==> config.mk <==
export PLATFORM = ihp-sg13g2
export DESIGN_NAME = processor_controller_flat
export DESIGN_NICKNAME = d
export VERILOG_FILES = /design/src/rtl/processor_controller_if.sv /design/src/rtl/processor_controller.sv /design/src/flat_wrapper.sv
export SDC_FILE = /design/constraint.sdc
export NUM_CORES = 1
export LEC_CHECK = 0
export BUFFER_PORTS_ARGS = -buffer_cell sg13g2_buf_2
export CAP_MARGIN = 25
export CORE_MARGIN = 25
export CORE_UTILIZATION = 49
export CTS_BUF_LIST = sg13g2_buf_4
export DETAILED_ROUTE_END_ITERATION = 6
export GPL_TIMING_DRIVEN = 1
export PLACE_DENSITY = 0.9
export SLEW_MARGIN = 5
export SYNTH_ARGS = -nofsm -noshare
export SYNTH_HDL_FRONTEND = slang
export SYNTH_SLANG_ARGS = --single-unit
==> constraint.sdc <==
create_clock -name CLOCK_50 -period 1.2 [get_ports CLOCK_50]
set_input_delay 0.06 -clock CLOCK_50 [delete_from_list [all_inputs] [get_ports CLOCK_50]]
set_output_delay 0.06 -clock CLOCK_50 [all_outputs]
set_load 0.02 [all_outputs]
==> src/rtl/processor_controller_if.sv <==
`default_nettype none
// ==========================================================================
// processor_controller_if: controller <-> datapath control bundle.  Rev 1.0
// ==========================================================================
interface processor_controller_if #(
  parameter int DATA_W = 10,
  parameter int NREG   = 4
);
  logic              Run;
  logic [DATA_W-1:0] raw_data;
  logic [DATA_W-1:0] IR;
  logic [1:0]        Tstep;
  logic              IRin;
  logic [NREG-1:0]   Rin;
  logic [NREG-1:0]   Rout;
  logic              Ain;
  logic              Gin;
  logic              Gout;
  logic              Extern;
  logic              Immout;
  logic [DATA_W-1:0] Imm;
  logic [3:0]        ALU_fn;
  logic              Done;
  logic              Illegal;

  modport master (
    input  Run, raw_data,
    output IR, Tstep, IRin, Rin, Rout, Ain, Gin, Gout, Extern, Immout,
           Imm, ALU_fn, Done, Illegal
  );

  modport slave (
    output Run, raw_data,
    input  IR, Tstep, IRin, Rin, Rout, Ain, Gin, Gout, Extern, Immout,
           Imm, ALU_fn, Done, Illegal
  );
endinterface
`default_nettype wire

==> src/rtl/processor_controller.sv <==
`default_nettype none
// ==========================================================================
// processor_controller: IR + timestep FSM decoding the 10-bit ISA.  Rev 1.0
// ==========================================================================
module processor_controller #(
  parameter int DATA_W = 10,
  parameter int NREG   = 4
) (
  input  logic                          CLOCK_50,
  input  logic                          Clear,
  processor_controller_if.master        bus
);

  typedef enum logic [1:0] {TS0 = 2'd0, TS1 = 2'd1, TS2 = 2'd2, TS3 = 2'd3} tstep_t;
  typedef enum logic [2:0] {K_LD, K_CP, K_UN, K_BIN, K_IMM, K_ILL} kind_t;

  tstep_t            r_tstep, w_tstep_nxt;
  logic [DATA_W-1:0] r_ir;

  logic [1:0]      w_class, w_x, w_y;
  logic [3:0]      w_fn;
  kind_t           w_kind;
  logic [NREG-1:0] w_x_oh, w_y_oh;
  logic            w_irin, w_ain, w_gin, w_gout, w_extern, w_immout, w_done, w_illegal;
  logic [NREG-1:0] w_rin, w_rout;
  logic [3:0]      w_alu_fn;

  assign w_class = r_ir[DATA_W-1:DATA_W-2];
  assign w_x     = r_ir[7:6];
  assign w_y     = r_ir[5:4];
  assign w_fn    = r_ir[3:0];

  always_ff @(posedge CLOCK_50) begin
    if (Clear) begin
      r_tstep <= TS0;
      r_ir    <= '0;
    end else begin
      r_tstep <= w_tstep_nxt;
      if (w_irin) r_ir <= bus.raw_data;
    end
  end

  always_comb begin
    w_kind = K_ILL;
    case (w_class)
      2'b00: begin
        case (w_fn)
          4'b0000:                   w_kind = K_LD;
          4'b0001:                   w_kind = K_CP;
          4'b0100, 4'b0101:          w_kind = K_UN;
          4'b0010, 4'b0011,
          4'b0110, 4'b0111, 4'b1000,
          4'b1001, 4'b1010, 4'b1011: w_kind = K_BIN;
          default:                   w_kind = K_ILL;
        endcase
      end
      2'b10, 2'b11: w_kind = K_IMM;
      default:      w_kind = K_ILL;
    endcase
  end

  always_comb begin
    w_x_oh       = '0;
    w_x_oh[w_x]  = 1'b1;
    w_y_oh       = '0;
    w_y_oh[w_y]  = 1'b1;
  end

  // ALU function is presented for the whole instruction so G captures the right result.
  always_comb begin
    w_alu_fn = 4'b0000;
    if (r_tstep != TS0) begin
      case (w_class)
        2'b00:   w_alu_fn = w_fn;
        2'b10:   w_alu_fn = 4'b0010;
        2'b11:   w_alu_fn = 4'b0011;
        default: w_alu_fn = 4'b0000;
      endcase
    end
  end

  always_comb begin
    w_tstep_nxt = r_tstep;
    w_irin      = 1'b0;
    w_rin       = '0;
    w_rout      = '0;
    w_ain       = 1'b0;
    w_gin       = 1'b0;
    w_gout      = 1'b0;
    w_extern    = 1'b0;
    w_immout    = 1'b0;
    w_done      = 1'b0;
    w_illegal   = 1'b0;
    case (r_tstep)
      TS0: begin
        if (bus.Run) begin
          w_irin      = 1'b1;
          w_tstep_nxt = TS1;
        end
      end
      TS1: begin
        case (w_kind)
          K_LD:  begin w_extern = 1'b1; w_rin = w_x_oh; w_done = 1'b1; end
          K_CP:  begin w_rout = w_y_oh; w_rin = w_x_oh; w_done = 1'b1; end
          K_UN:  begin w_rout = w_y_oh; w_gin = 1'b1; w_tstep_nxt = TS2; end
          K_BIN,
          K_IMM: begin w_rout = w_x_oh; w_ain = 1'b1; w_tstep_nxt = TS2; end
          default: begin w_done = 1'b1; w_illegal = 1'b1; end
        endcase
      end
      TS2: begin
        case (w_kind)
          K_UN:  begin w_gout = 1'b1; w_rin = w_x_oh; w_done = 1'b1; end
          K_BIN: begin w_rout = w_y_oh; w_gin = 1'b1; w_tstep_nxt = TS3; end
          K_IMM: begin w_immout = 1'b1; w_gin = 1'b1; w_tstep_nxt = TS3; end
          default: w_tstep_nxt = TS0;
        endcase
      end
      TS3: begin
        if (w_kind == K_BIN || w_kind == K_IMM) begin
          w_gout = 1'b1;
          w_rin  = w_x_oh;
          w_done = 1'b1;
        end else begin
          w_tstep_nxt = TS0;
        end
      end
      default: w_tstep_nxt = TS0;
    endcase
    if (w_done) w_tstep_nxt = TS0;
  end

  assign bus.IR      = r_ir;
  assign bus.Tstep   = r_tstep;
  assign bus.IRin    = w_irin;
  assign bus.Rin     = w_rin;
  assign bus.Rout    = w_rout;
  assign bus.Ain     = w_ain;
  assign bus.Gin     = w_gin;
  assign bus.Gout    = w_gout;
  assign bus.Extern  = w_extern;
  assign bus.Immout  = w_immout;
  assign bus.Imm     = {{(DATA_W-6){1'b0}}, r_ir[5:0]};
  assign bus.ALU_fn  = w_alu_fn;
  assign bus.Done    = w_done;
  assign bus.Illegal = w_illegal;

endmodule
`default_nettype wire

==> src/flat_wrapper.sv <==
// flat-port wrapper written by rule: the top's interface ports become plain ports
module processor_controller_flat 
#(
  parameter int DATA_W = 10,
  parameter int NREG   = 4
)
  (CLOCK_50, Clear, bus_Run, bus_raw_data, bus_IR, bus_Tstep, bus_IRin, bus_Rin, bus_Rout, bus_Ain, bus_Gin, bus_Gout, bus_Extern, bus_Immout, bus_Imm, bus_ALU_fn, bus_Done, bus_Illegal);
  processor_controller_if #(.DATA_W(DATA_W), .NREG(NREG)) bus_i ();
  input  logic CLOCK_50;
  input  logic Clear;
  input wire logic [$bits(bus_i.Run)-1:0] bus_Run;
  input wire logic [$bits(bus_i.raw_data)-1:0] bus_raw_data;
  output wire logic [$bits(bus_i.IR)-1:0] bus_IR;
  output wire logic [$bits(bus_i.Tstep)-1:0] bus_Tstep;
  output wire logic [$bits(bus_i.IRin)-1:0] bus_IRin;
  output wire logic [$bits(bus_i.Rin)-1:0] bus_Rin;
  output wire logic [$bits(bus_i.Rout)-1:0] bus_Rout;
  output wire logic [$bits(bus_i.Ain)-1:0] bus_Ain;
  output wire logic [$bits(bus_i.Gin)-1:0] bus_Gin;
  output wire logic [$bits(bus_i.Gout)-1:0] bus_Gout;
  output wire logic [$bits(bus_i.Extern)-1:0] bus_Extern;
  output wire logic [$bits(bus_i.Immout)-1:0] bus_Immout;
  output wire logic [$bits(bus_i.Imm)-1:0] bus_Imm;
  output wire logic [$bits(bus_i.ALU_fn)-1:0] bus_ALU_fn;
  output wire logic [$bits(bus_i.Done)-1:0] bus_Done;
  output wire logic [$bits(bus_i.Illegal)-1:0] bus_Illegal;
  assign bus_i.Run = bus_Run;
  assign bus_i.raw_data = bus_raw_data;
  assign bus_IR = bus_i.IR;
  assign bus_Tstep = bus_i.Tstep;
  assign bus_IRin = bus_i.IRin;
  assign bus_Rin = bus_i.Rin;
  assign bus_Rout = bus_i.Rout;
  assign bus_Ain = bus_i.Ain;
  assign bus_Gin = bus_i.Gin;
  assign bus_Gout = bus_i.Gout;
  assign bus_Extern = bus_i.Extern;
  assign bus_Immout = bus_i.Immout;
  assign bus_Imm = bus_i.Imm;
  assign bus_ALU_fn = bus_i.ALU_fn;
  assign bus_Done = bus_i.Done;
  assign bus_Illegal = bus_i.Illegal;
  processor_controller #(.DATA_W(DATA_W), .NREG(NREG)) u_core (.CLOCK_50(CLOCK_50), .Clear(Clear), .bus(bus_i));
endmodule
==> ihp-sg13g2_excerpts/config.mk <==
# Excerpt of ihp-sg13g2/config.mk
# A value set with ?= is a default, which the design's own settings replace.
export DONT_USE_CELLS += \
sg13g2_lgcp_1 \
sg13g2_sighold \
sg13g2_slgcp_1 \
sg13g2_dfrbp_2
export CORE_MARGIN ?= 17.5
export PLACE_DENSITY ?= 0.65
export MIN_ROUTING_LAYER    ?= Metal2
export MAX_ROUTING_LAYER    ?= Metal5
==> ihp-sg13g2_excerpts/tech.lef <==
# Excerpt of ihp-sg13g2/lef/sg13g2_tech.lef
LAYER Metal2
  TYPE ROUTING ;
  DIRECTION VERTICAL ;
  PITCH 0.48 ;
  WIDTH 0.20 ;
END Metal2
LAYER Metal3
  TYPE ROUTING ;
  DIRECTION HORIZONTAL ;
  PITCH 0.42 ;
  WIDTH 0.20 ;
END Metal3
LAYER Metal4
  TYPE ROUTING ;
  DIRECTION VERTICAL ;
  PITCH 0.48 ;
  WIDTH 0.20 ;
END Metal4
LAYER Metal5
  TYPE ROUTING ;
  DIRECTION HORIZONTAL ;
  PITCH 0.42 ;
  WIDTH 0.20 ;
END Metal5
# Excerpt of ihp-sg13g2/lef/sg13g2_stdcell.lef
SITE CoreSite
  CLASS CORE ;
  SIZE 0.48 BY 3.78 ;
END CoreSite
==> ihp-sg13g2_excerpts/setRC.tcl <==
# Excerpt of ihp-sg13g2/setRC.tcl
# kohm/um and pF/um, for estimates until the routed wires are extracted.
set_layer_rc -layer Metal2 -resistance 2.53519E-03 -capacitance 1.69121E-04
set_layer_rc -layer Metal3 -resistance 1.54329E-03 -capacitance 1.82832E-04
set_layer_rc -layer Metal4 -resistance 6.31424E-04 -capacitance 1.66454E-04
set_layer_rc -layer Metal5 -resistance 6.84051E-04 -capacitance 8.57431E-05
set_wire_rc -signal -resistance 2.07259E-03 -capacitance 1.73072E-04
set_wire_rc -clock -resistance 2.48603E-03 -capacitance 1.44812E-04
==> ihp-sg13g2_excerpts/cells.lib <==
/* An excerpt, not the whole library; the values are those that the flow read. Cells: for some kinds
   of gate, the type with the most instances after synthesis (run 1). Some cells of the worst setup
   path after synthesis (run 1) are included. Delay tables are given for some arcs of that path.
   Other cells, attributes and tables are omitted. */
/* ihp-sg13g2/lib/sg13g2_stdcell_typ_1p20V_25C.lib */
library (sg13g2_stdcell_typ_1p20V_25C) {
  delay_model : table_lookup;
  capacitive_load_unit (1,pf);
  leakage_power_unit : "1pW";
  time_unit : "1ns";
  voltage_unit : "1V";
  input_threshold_pct_fall : 50;
  input_threshold_pct_rise : 50;
  nom_temperature : 25;
  nom_voltage : 1.2;
  output_threshold_pct_fall : 50;
  output_threshold_pct_rise : 50;
  slew_lower_threshold_pct_fall : 20;
  slew_lower_threshold_pct_rise : 20;
  slew_upper_threshold_pct_fall : 80;
  slew_upper_threshold_pct_rise : 80;
  operating_conditions (sg13g2_stdcell_typ_1p20V_25C) {
    process : 1;
    temperature : 25;
    voltage : 1.2;
  }
  lu_table_template (TIMING_DELAY_7x7ds1) {
    variable_1 : input_net_transition;
    variable_2 : total_output_net_capacitance;
  }
  cell (sg13g2_a21oi_1) {
    area : 9.072;
    cell_leakage_power : 114.477;
    pin (Y) {
      direction : "output";
      function : "!((A1*A2)+B1)";
      max_capacitance : 0.3;
    }
    pin (A1) {
      direction : "input";
      capacitance : 0.00301392;
      rise_capacitance : 0.00298592;
      fall_capacitance : 0.00304192;
    }
    pin (A2) {
      direction : "input";
      capacitance : 0.00304949;
      rise_capacitance : 0.00309582;
      fall_capacitance : 0.00300316;
    }
    pin (B1) {
      direction : "input";
      capacitance : 0.00287829;
      rise_capacitance : 0.0029488;
      fall_capacitance : 0.00280779;
    }
  }
  cell (sg13g2_buf_4) {
    area : 14.5152;
    pin (X) {
      direction : "output";
      function : "A";
      max_capacitance : 1.2;
      timing () {
        related_pin : "A";
        timing_sense : positive_unate;
        timing_type : combinational;
        cell_fall (TIMING_DELAY_7x7ds1) {
          index_1 ("0.0186, 0.0966, 0.174, 0.3294, 0.6408, 1.263, 2.5074");
          index_2 ("0.001, 0.0936, 0.156, 0.2592, 0.432, 0.72, 1.2");
          values ( \
            "0.0624446, 0.126646, 0.162059, 0.219971, 0.3164, 0.47678, 0.744084", \
            "0.0998451, 0.165055, 0.200625, 0.258456, 0.354944, 0.515315, 0.782426", \
            "0.124525, 0.191821, 0.227359, 0.285247, 0.381483, 0.541902, 0.809068", \
            "0.159644, 0.231784, 0.267445, 0.325087, 0.421314, 0.581694, 0.848629", \
            "0.206049, 0.287523, 0.324136, 0.381138, 0.476863, 0.636349, 0.903047", \
            "0.260422, 0.356317, 0.393672, 0.451581, 0.546171, 0.704788, 0.970741", \
            "0.316414, 0.433542, 0.476436, 0.536923, 0.632485, 0.792146, 1.05667" \
          );
        }
      }
    }
    pin (A) {
      direction : "input";
      capacitance : 0.00370215;
      rise_capacitance : 0.0038592;
      fall_capacitance : 0.00354511;
    }
  }
  cell (sg13g2_dfrbpq_1) {
    area : 48.9888;
    cell_leakage_power : 510.516;
    pin (Q) {
      direction : "output";
      function : "IQ";
      max_capacitance : 0.3;
    }
    pin (CLK) {
      direction : "input";
      capacitance : 0.00276968;
      rise_capacitance : 0.00296935;
      fall_capacitance : 0.00253673;
    }
    pin (D) {
      direction : "input";
      capacitance : 0.00141962;
      rise_capacitance : 0.00140953;
      fall_capacitance : 0.00142972;
    }
    pin (RESET_B) {
      direction : "input";
      capacitance : 0.00508666;
      rise_capacitance : 0.00509659;
      fall_capacitance : 0.00507838;
    }
    ff (IQ,IQN) {
      clear : "RESET_B'";
      clocked_on : "CLK";
      next_state : "D";
    }
  }
  cell (sg13g2_nand2_1) {
    area : 7.2576;
    cell_leakage_power : 81.2456;
    pin (Y) {
      direction : "output";
      function : "!(A*B)";
      max_capacitance : 0.3;
    }
    pin (A) {
      direction : "input";
      capacitance : 0.00288593;
      rise_capacitance : 0.00292764;
      fall_capacitance : 0.00284422;
    }
    pin (B) {
      direction : "input";
      capacitance : 0.00297812;
      rise_capacitance : 0.00309603;
      fall_capacitance : 0.0028602;
    }
  }
  cell (sg13g2_nand4_1) {
    area : 10.8864;
    pin (Y) {
      direction : "output";
      function : "!(A*B*C*D)";
      max_capacitance : 0.3;
      timing () {
        related_pin : "D";
        timing_sense : negative_unate;
        timing_type : combinational;
        cell_fall (TIMING_DELAY_7x7ds1) {
          index_1 ("0.0186, 0.0966, 0.174, 0.3294, 0.6408, 1.263, 2.5074");
          index_2 ("0.001, 0.0234, 0.039, 0.0648, 0.108, 0.18, 0.3");
          values ( \
            "0.0829563, 0.26089, 0.383439, 0.585524, 0.924268, 1.4886, 2.429", \
            "0.108794, 0.289985, 0.412895, 0.615797, 0.954387, 1.51909, 2.45905", \
            "0.1265, 0.313436, 0.436884, 0.639755, 0.978807, 1.54337, 2.48389", \
            "0.15249, 0.354015, 0.480567, 0.684932, 1.02435, 1.58912, 2.53059", \
            "0.187634, 0.422377, 0.557601, 0.77073, 1.11463, 1.68012, 2.62139", \
            "0.228723, 0.531543, 0.685669, 0.918641, 1.28188, 1.86062, 2.80524", \
            "0.284925, 0.693449, 0.885356, 1.15815, 1.56272, 2.18255, 3.1595" \
          );
        }
      }
    }
    pin (A) {
      direction : "input";
      capacitance : 0.00287103;
      rise_capacitance : 0.00290247;
      fall_capacitance : 0.00283958;
    }
    pin (B) {
      direction : "input";
      capacitance : 0.00301034;
      rise_capacitance : 0.00310698;
      fall_capacitance : 0.00291369;
    }
    pin (C) {
      direction : "input";
      capacitance : 0.00302907;
      rise_capacitance : 0.00313842;
      fall_capacitance : 0.00291972;
    }
    pin (D) {
      direction : "input";
      capacitance : 0.00299934;
      rise_capacitance : 0.00312127;
      fall_capacitance : 0.00287742;
    }
  }
  cell (sg13g2_nor4_1) {
    area : 10.8864;
    pin (Y) {
      direction : "output";
      function : "!(A+B+C+D)";
      max_capacitance : 0.3;
      timing () {
        related_pin : "C";
        timing_sense : negative_unate;
        timing_type : combinational;
        cell_rise (TIMING_DELAY_7x7ds1) {
          index_1 ("0.0186, 0.0966, 0.174, 0.3294, 0.6408, 1.263, 2.5074");
          index_2 ("0.001, 0.0234, 0.039, 0.0648, 0.108, 0.18, 0.3");
          values ( \
            "0.0976314, 0.364548, 0.54786, 0.850522, 1.35733, 2.20188, 3.60953", \
            "0.121566, 0.390387, 0.574334, 0.877756, 1.38513, 2.22972, 3.63807", \
            "0.138547, 0.414868, 0.598958, 0.902999, 1.41077, 2.25563, 3.66303", \
            "0.163263, 0.464243, 0.65016, 0.954189, 1.46602, 2.3075, 3.71508", \
            "0.196513, 0.553397, 0.750414, 1.06015, 1.56927, 2.41505, 3.82401", \
            "0.248166, 0.692321, 0.918785, 1.25439, 1.78005, 2.62844, 4.03674", \
            "0.331906, 0.897811, 1.17703, 1.5711, 2.1554, 3.04668, 4.46944" \
          );
        }
      }
    }
    pin (A) {
      direction : "input";
      capacitance : 0.00298675;
      rise_capacitance : 0.0029524;
      fall_capacitance : 0.00302109;
    }
    pin (B) {
      direction : "input";
      capacitance : 0.003003;
      rise_capacitance : 0.00299387;
      fall_capacitance : 0.00301212;
    }
    pin (C) {
      direction : "input";
      capacitance : 0.00297233;
      rise_capacitance : 0.00298617;
      fall_capacitance : 0.00295848;
    }
    pin (D) {
      direction : "input";
      capacitance : 0.00283259;
      rise_capacitance : 0.00292446;
      fall_capacitance : 0.00274073;
    }
  }
}
* After elaboration in Yosys (flattened, before gate mapping) *
Memories as Yosys holds them, arrays and structs flattened. A register that Yosys moved wholly into a read port is not among the register bits.
Cells that the tools add are included.

word-level totals
  bits of input ports = 13
  ROM bits = 48
  memories = 1
  flip-flop bits (word level) = 12
  output and inout port bits = 42
  word-level logic and storage cells = 72

memory list
  name             words  width  rd ports  clocked after Yosys merged registers in  wr ports  line                        RTL
  (no name shown)  16     3      1         1                                        0         processor_controller.sv:47  case (w_fn)

cells by class
  equal/unequal tests = 13
  mux-type cells = 37
  $lt $le $gt $ge = 4
  reductions and logical operators = 15

operator list
  cell                  count
  $mux W4               7
  $pmux W4 S3           2
  $pmux W4 S2           2
  $mux W1               15
  $reduce_or A2 Y1      5
  $eq A2 B2 Y1 const B  4
  $ne A2 B2 Y1 const B  4
  $pmux W2 S4           1
  $eq A3 B2 Y1 const B  2
  $lt A2 B3 Y1 const B  2
  $mux W2               3
  $pmux W3 S2           1
  $reduce_or A5 Y1      1
  $demux W1 S2          2
  $ge A2 B1 Y1 const B  2
  $logic_not A2 Y1      2
  $pmux W1 S2           2
  $pmux W2 S2           1
  $reduce_and A4 Y1     1
  $eq A3 B1 Y1 const B  1
  $eq A3 B3 Y1 const B  1
  $logic_not A3 Y1      1
  $pmux W1 S3           1
  $reduce_or A3 Y1      1
  other kinds (4)       5

* Depth between registers and ports, before layout *
Gate-level depths: netlist (run 1).

  depth in word-level cells = 8
  gate-level depth with buffers = 8
  depth with buffers taken out = 6

* Worst setup path before layout (run 1) *
OpenSTA, ideal clock, no wires.

  kind = register -> register
  start = register u_core.r_ir[9], in the netlist u_core.bus.IR[9]
  end = register u_core.r_tstep[0], in the netlist u_core.bus.Tstep[0]
  data arrival time = 969 ps
  clock period less this slack = 1,119 ps
  data required time = 1,051 ps
  slack = 81 ps
  setup time = 149 ps
  cell stages (with the launch flop) = 7
  buffers on the path = 1
  cells stage by stage = dfrbpq_1 -> buf_4 -> nor2_1 -> a21oi_1 -> nand2_1 -> nand4_1 -> nor4_1

on the way
  word-level cells in the longest chain between the ends = 8
  elaborated cells between the ends (all ways) = 22
  those cells by class = eq/ne (8); mux (7); reduce/logical (7)

RTL lines
  item                                                              line                                                      RTL
  start, declared                                                   processor_controller.sv:18                                logic [DATA_W-1:0] r_ir;
  start signal, assigned                                            processor_controller.sv:39                                if (w_irin) r_ir <= bus.raw_data;
  $eq A2 B2 Y1                                                      processor_controller.sv:45                                case (w_class)
  $reduce_or A2 Y1                                                  processor_controller.sv:45
  $pmux W3 S2 *                                                     processor_controller.sv:45
  $eq A3 B2 Y1, or another cell as far along                        processor_controller.sv:102, processor_controller.sv:112
  $reduce_or A3 Y1 (no line) or $logic_or A1 B1 Y1 (tied branches)  n/a
  $mux W1, on equally long branches                                 processor_controller.sv:102, processor_controller.sv:120
  $pmux W1 S3 *                                                     processor_controller.sv:94                                case (r_tstep)
  via bus_Done                                                      flat_wrapper.sv:25                                        output wire logic [$bits(bus_i.Done)-1:0] bus_Done;
  $reduce_or A2 Y1 (no line) *                                      n/a
  end signal, assigned                                              processor_controller.sv:38                                r_tstep <= w_tstep_nxt;
  end, declared                                                     processor_controller.sv:17                                tstep_t r_tstep, w_tstep_nxt;

Mark *: on every way through the listed nets, which the timed path passes. The rest lies on a longest branch.
A chain may end at the register's enable or synchronous reset.

* Use of the excerpt's cells after synthesis (run 1) *
cells by type
  library cell                   count  area (µm²)
  nand2_1                        24     174.2
  dfrbpq_1                       15     734.8
  a21oi_1                        12     108.9
  nand4_1                        2      21.8
  buf_4                          1      14.5
  nor4_1                         1      10.9
  types not in the excerpt (25)  86     827.3
  total                          141    1,892.3

* Cell delays on the worst setup path before layout (run 1) *
OpenSTA, ideal clock, no wires.

launch
  kind = register -> register
  clock arrival at the launching flip-flop = 0.0000 ns

arc by arc
  library cell  pins    edge in and out  slew at the input (ns)  output load (pF)  cell delay (ns)  output arrival (ns)
  dfrbpq_1      CLK->Q  rise->fall       0.0000                  0.0236            0.2004           0.2004
  buf_4         A->X    fall->fall       0.0791                  0.0259            0.1089           0.3094
  nor2_1        B->Y    fall->rise       0.0362                  0.0084            0.0852           0.3945
  a21oi_1       A1->Y   rise->fall       0.0979                  0.0029            0.0779           0.4724
  nand2_1       B->Y    fall->rise       0.0512                  0.0031            0.0440           0.5164
  nand4_1       D->Y    rise->fall       0.0345                  0.0260            0.2872           0.8036
  nor4_1        C->Y    fall->rise       0.3110                  0.0014            0.1658           0.9694

at the end point
  data arrival time = 0.9694 ns
  data required time = 1.0506 ns
  slack = 0.0812 ns

==> results.tsv, run 1 <==
stage	metric	value	unit
status	status	finished with violations	
status	violated checks	setup timing	
synth	Synth cell types	31	
place	Final HPWL DP	4.28	mm
pwr	Clk pwr share	19.0	%
place	port bufs	50	
routing	drt pass-1 iters	4	
routing	post-DR vias/cell	5.54	
pwr	sw power	0.000386	W
global_route	vias in the first global route	1192	
routing	drt drc	0	
pwr	register share of total power	53.3	%
routing	Via Count	1263	
die	Chip Width	112	um
final_layout	Antenna diodes	0	
sta	Slew Viols, Final	0	
cts	Sink Count	15	
die	die area	0.0126	mm^2
die	Initial Utilization	50.9	%
synth	mux contribution to synthesized area	3.93	%
sta	post-route minimum period	1.26	ns
cts	Max clock buf depth	2	
final_layout	Nets	242	
global_route	largest net degree at the start of global routing	9	
synth	Synth top area share	38.8	%
synth	xor and xnor area share after synthesis	0.767	%
sta	final hold vios	0	
cts	CTS Buf Count	5	
routing	wire per inst	23.8	um
die	Well Taps	0	
sta	Slew @ Worst Pin	0.244	ns
flow_run	Max-Cap Viols	0	
die	Rows	16	
sta	Setup Skew	0.00617	ns
pwr	Combinational Power Share	27.7	%
cts	Clock Root Buffer	buf_4	
pwr	Final Total Pwr	0.00145	W
synth	Synth Warn #	1	
final_layout	register area	746	um^2
synth	Top FF cell, synth	dfrbpq_1	
final_layout	Area growth, synth to finish	41.9	%
final_layout	area occupied by multi-input gates	991	um^2
sta	Slew Limit Headroom	90.3	%
critical_path	Startpoint Class	flop	
synth	top cells by count, synth	nand2_1, dfrbpq_1, a21oi_1, buf_1, nor2_1	
sta	share of the clock period used by the worst path	105	%
global_route	antenna violations before repair	0	
global_route	grt ovf	0	
die	total core area	0.00372	mm^2
critical_path	WS Path Type	flop to output port	
synth	combinational family with the most area after synthesis	simple AND/OR/NAND/NOR gates	
critical_path	Worst Path Max Fanout	6	
cts	CTS tree	done	
synth	post-synthesis cell count	141	
final_layout	fill count	182	
sta	RSZ-0062 raised after global routing	yes	
synth	cell taking the most area after synthesis	dfrbpq_1	
cts	Worst-path clk slew	0.04	ns
pwr	Max VDD drop	7.37	mV
pwr	Sw Share	26.6	%
routing	antenna viol nets, final	0	
synth	simple-gate share of the synthesized area	32.9	%
synth	number of synthesized register bits	15	
critical_path	highest cell delay on the worst timing path	0.25	ns
pwr	leakage power	81.3	nW
synth	post-synthesis sequential area ratio	38.8	%
critical_path	Slowest cell on crit path	a221oi_1	
sta	hold slack	0.0465	ns
sta	max-fanout violation count	0	
sta	final setup violation count	4	
synth	cell with the most instances after synthesis	nand2_1	
final_layout	share of the core filled with cells	72.3	%
sta	slack of the critical path	-0.0641	ns
place	routability cong.	0.578	
synth	synth top area cells	dfrbpq_1, nand2_1, a21oi_1, buf_1, nor2b_1	
synth	Compound-Gate Fraction of Synth Area	12.5	%
critical_path	CP endpoint kind	output port	
critical_path	Worst Path Arrival	1.20	ns
sta	Max Clock Freq	0.791	GHz
routing	Metal4 wire length	331	um
pwr	Pwr Density	542	mW/mm^2
final_layout	share of cells above drive strength 1	36.0	%
die	Die H	112	um
pwr	P_int	0.00107	W
synth	synthesized area per cell	13.4	um^2
min_path	Worst Hold Class	input pin to flop	
critical_path	WP data required	1.14	ns
routing	DR iter-0 viols	89	
cts	Clock Latency Late Sink	0.18	ns
cts	CTS HTree Levels	2	
critical_path	crit-path cells	nor2b_2 > a221oi_1 > nand2b_2 > buf_1 > o21ai_1 > buf_2	
routing	wire length on Metal2	2.87	mm
routing	Total Wirelength	5.43	mm
global_route	first-pass GRT wire length	7.83	mm
routing	Metal3 WL post-DR	2.20	mm
synth	Netlist Area Pre-Place	0.00189	mm^2
die	IO Count	55	
global_route	GRT Overall Usage	5.86	%
area by class of cell:
| class | instances | area share [%] |
|---|---|---|
| multi-input combinational | 101 | 36.9 |
| sequential | 15 | 27.8 |
| timing repair buffer | 78 | 25.2 |
| tie | 19 | 5.14 |
| clock buffer | 5 | 2.70 |
| inverter | 9 | 2.09 |
| clock inverter | 1 | 0.203 |
per-layer routing:
metal	vias to the layer above	GRT usage (%)	part of all wire, %
Metal1	626	-	-
Metal2	566	15.6	53
Metal3	67	8.44	40
Metal4	4	0.267	6.1
Metal5	-	0	0.68
per-stage QoR:
step           cell area [um^2]  TNS (ns)  setup WS, ns  std cells
2_1_floorplan              2020         0        0.0812        158
3_3_place_gp               2390         0         0.137        203
3_5_place_dp               2390         0        0.0538        203
4_1_cts                    2530         0      0.000215        213
5_1_grt                    2690    -0.710        -0.108        228
6_report                   2690    -0.191       -0.0641        228
kinds of logic (layout without fill, tap and decap cells):
logic type / after synthesis / after routing
buf+inv: 23 / 93
simple gates: 72 / 72
mux: 4 / 4
compound gates: 24 / 24
xor+xnor: 1 / 1
other cells: 2 / 19
flops: 15 / 15
cell usage in the layout, fill, tap and decap left out, drive strengths merged, types with 7 or more instances in the layout:
cell type	synthesis	layout
a21oi	13	13
buf	14	83
dfrbpq	15	15
inv	9	10
nand2	25	25
nand2b	7	7
nor2	10	10
nor2b	8	8
nor3	7	7
o21ai	7	7
tiehi	1	15
critical path, delay by kind of cell, from the launching register on:
kind | cells | cell delay, ns
buffers and inverters | 2 | 0.21
and+or+nand+nor | 2 | 0.28
AOI/OAI and AO/OA | 2 | 0.32
DFF | 1 | 0.21
path summary, 6_finish.rpt:
path / start / end / slack [ns] / cells past startpoint
max: flop / bus_Rout[1] / -0.06 / 6
min: bus_raw_data[9] / u_core.bus.IR[9] / 0.05 / 3
max reg2reg: flop / u_core.bus.Tstep[1] / 0.04 / 9
min reg2reg: u_core.bus.IR[0] / u_core.bus.IR[0] / 0.35 / 2
power by group through the flow:
stage / clock, W / sequential (W) / combinational (W)
after floorplan: 0 / 0.000785 / 0.000221
after global placement: 0 / 0.000774 / 0.000327
after detailed placement: 0 / 0.000776 / 0.000338
after CTS: 0.000280 / 0.000774 / 0.000351
after global routing: 0.000306 / 0.000782 / 0.000439
final: 0.000276 / 0.000775 / 0.000403
what timing repair did:
action / CTS / global route
cloned: 0 / 0
hold buffers: 0 / 0
setup buffers: 4 / 15
pin swaps: 4 / 10
endpoints found under the setup margin: 9 / 12
endpoints found under the hold margin: 0 / 0
resized for setup: 9 / 12
(Power assumes the default switching activity.)
==> run 2: changes to the inputs <==
--- a/config.mk
+++ b/config.mk
@@ -7,12 +7,14 @@
 export LEC_CHECK = 0
 export BUFFER_PORTS_ARGS = -buffer_cell sg13g2_buf_2
 export CAP_MARGIN = 25
-export CORE_MARGIN = 25
-export CORE_UTILIZATION = 49
+export CORE_AREA = 25 25 88 91
 export CTS_BUF_LIST = sg13g2_buf_4
 export DETAILED_ROUTE_END_ITERATION = 6
+export DIE_AREA = 0 0 113 116
 export GPL_TIMING_DRIVEN = 1
-export PLACE_DENSITY = 0.9
+export PLACE_DENSITY = 0.89
+export REMOVE_ABC_BUFFERS = 1
+export SKIP_LAST_GASP = 1
 export SLEW_MARGIN = 5
 export SYNTH_ARGS = -nofsm -noshare
 export SYNTH_HDL_FRONTEND = slang
==> constraint.sdc (replaced) <==
create_clock -name CLOCK_50 -period 1.5 [get_ports CLOCK_50]
set_input_delay 0.075 -clock CLOCK_50 [delete_from_list [all_inputs] [get_ports CLOCK_50]]
set_output_delay 0.075 -clock CLOCK_50 [all_outputs]
set_load 0.02 [all_outputs]
==> results.tsv, run 2 (synthesized netlist as in run 1, its figures left out) <==
stage	metric	value	unit
sta	post-route minimum period	1.38	ns
die	total core area	0.00401	mm^2
global_route	GRT Overall Usage	4.65	%
routing	drt drc	0	
critical_path	Worst Path Max Fanout	6	
sta	Max Clock Freq	0.726	GHz
routing	Total Wirelength	4.42	mm
die	die area	0.0131	mm^2
die	Well Taps	0	
sta	Slew @ Worst Pin	0.305	ns
cts	Sink Count	15	
place	port bufs	50	
global_route	first-pass GRT wire length	6.54	mm
sta	Slew Limit Headroom	87.8	%
routing	Via Count	1010	
cts	total setup buffers inserted after CTS	0	
pwr	Max VDD drop	3.66	mV
critical_path	CP bufs+invs	2	
critical_path	CP top delay family	simple AND/OR/NAND/NOR gates	
global_route	vias in the first global route	1013	
final_layout	post-route insts no fill	207	
die	Chip Width	113	um
cts	Worst-path clk slew	0.03	ns
final_layout	most common cell after layout, fill and taps aside	buf_2	
sta	Slew Viols, Final	0	
place	routability cong.	0.530	
sta	final hold vios	0	
critical_path	crit-path cells	nor2_1 > a221oi_1 > nand2b_1 > inv_1 > nand3b_1 > o21ai_1 > buf_2	
place	Final HPWL DP	3.81	mm
routing	DR iter-0 viols	43	
global_route	grt ovf	0	
final_layout	register area	735	um^2
final_layout	Nets	221	
sta	Setup Skew	0.00313	ns
routing	wire length on Metal2	2.29	mm
critical_path	Slowest cell on crit path	dfrbpq_1	
final_layout	Antenna diodes	0	
final_layout	fill count	237	
routing	antenna viol nets, final	0	
pwr	Pwr Density	443	mW/mm^2
status	status	complete, no violations	
sta	setup TNS	0	ns
die	Initial Utilization	47.2	%
routing	Metal4 wire length	86	um
routing	Metal3 WL post-DR	2.05	mm
cts	Max clock buf depth	2	
cts	Clock Latency Late Sink	0.18	ns
final_layout	share of cells above drive strength 1	29.5	%
critical_path	CP endpoint kind	output port	
cts	Clock Root Buffer	buf_4	
final_layout	Area growth, synth to finish	29.8	%
die	Die H	116	um
sta	final setup violation count	0	
critical_path	WS Path Type	flop to output port	
critical_path	Startpoint Class	flop	
pwr	leakage power	109	nW
sta	max-fanout violation count	0	
final_layout	commonest cells after routing, fill and taps aside	buf_2, nand2_1, dfrbpq_1, tiehi, a21oi_1	
routing	post-DR vias/cell	4.88	
place	Placed Cells	201	
cts	Post-CTS Resized	0	
flow_run	Max-Cap Viols	0	
critical_path	highest cell delay on the worst timing path	0.22	ns
place	Placement Cell Area	0.00238	mm^2
critical_path	WP data required	1.42	ns
critical_path	internal reg-to-reg setup slack	0.43	ns
critical_path	Worst Path Arrival	1.30	ns
cts	Hold Buf Count CTS	0	
sta	slack of the critical path	0.122	ns
min_path	Worst Hold Class	input pin to flop	
cts	CTS HTree Levels	2	
global_route	antenna violations before repair	0	
sta	share of the clock period used by the worst path	91.9	%
die	Rows	17	
cts	CTS Buf Count	5	
routing	drt pass-1 iters	4	
routing	wire per inst	21.3	um
final_layout	post-route design area	0.00246	mm^2
cts	CTS tree	done	
die	IO Count	55	
final_layout	area occupied by multi-input gates	947	um^2
sta	RSZ-0062 raised after global routing	no	
place	dpl ws	0.319	ns
global_route	largest net degree at the start of global routing	9	
-- run 2: area by class of cell --
cell class | instances | area share (%)
clock inverter | 1 | 0.222
timing repair buffer | 57 | 20.5
tie | 19 | 5.61
inverter | 9 | 2.22
multi-input combinational | 101 | 38.6
sequential | 15 | 29.9
clock buffer | 5 | 2.95
-- run 2: metal layers --
metal   track usage [%]  vias to the layer above  part of all wire, %
Metal1                -                      583                    -
Metal2             11.3                      419                   52
Metal4                0                        0                  1.9
Metal5                0                        -                    0
Metal3             7.61                        8                   46
-- run 2: path summary, 6_finish.rpt --
check,cells past startpoint,start,endpoint
worst max-delay path,7,flop,bus_Rout[2]
worst min register to register,1,u_core.bus.Tstep[0],u_core.bus.Tstep[0]
worst min-delay path,3,bus_raw_data[7],u_core.bus.IR[7]
worst max register to register,6,u_core.bus.Tstep[1],u_core.bus.Tstep[0]
-- run 2: stage by stage --
step | total power [W] | util [%] | hold WS (ns)
after floorplan | 0.000782 | - | 0.128
after global placement | 0.000882 | 59.3 | 0.247
after detailed placement | 0.000883 | 59.3 | 0.251
after CTS | 0.00110 | 61.3 | 0.0598
after global routing | 0.00115 | 61.3 | 0.0531
final | 0.00109 | 61.3 | 0.0648
-- run 2: power by group --
group,switching [W],internal (W)
registers,0.0000304,0.000586
logic,0.000152,0.000108
clock network,0.0000889,0.000124
total,0.000271,0.000818
-- run 2: worst register-to-register path, stage by stage (launching register included) --
cell	delay, ns
dfrbpq_1	0.25
buf_1	0.13
nand2b_1	0.11
a21oi_1	0.05
nand2_1	0.05
nand4_1	0.19
nor4_1	0.15
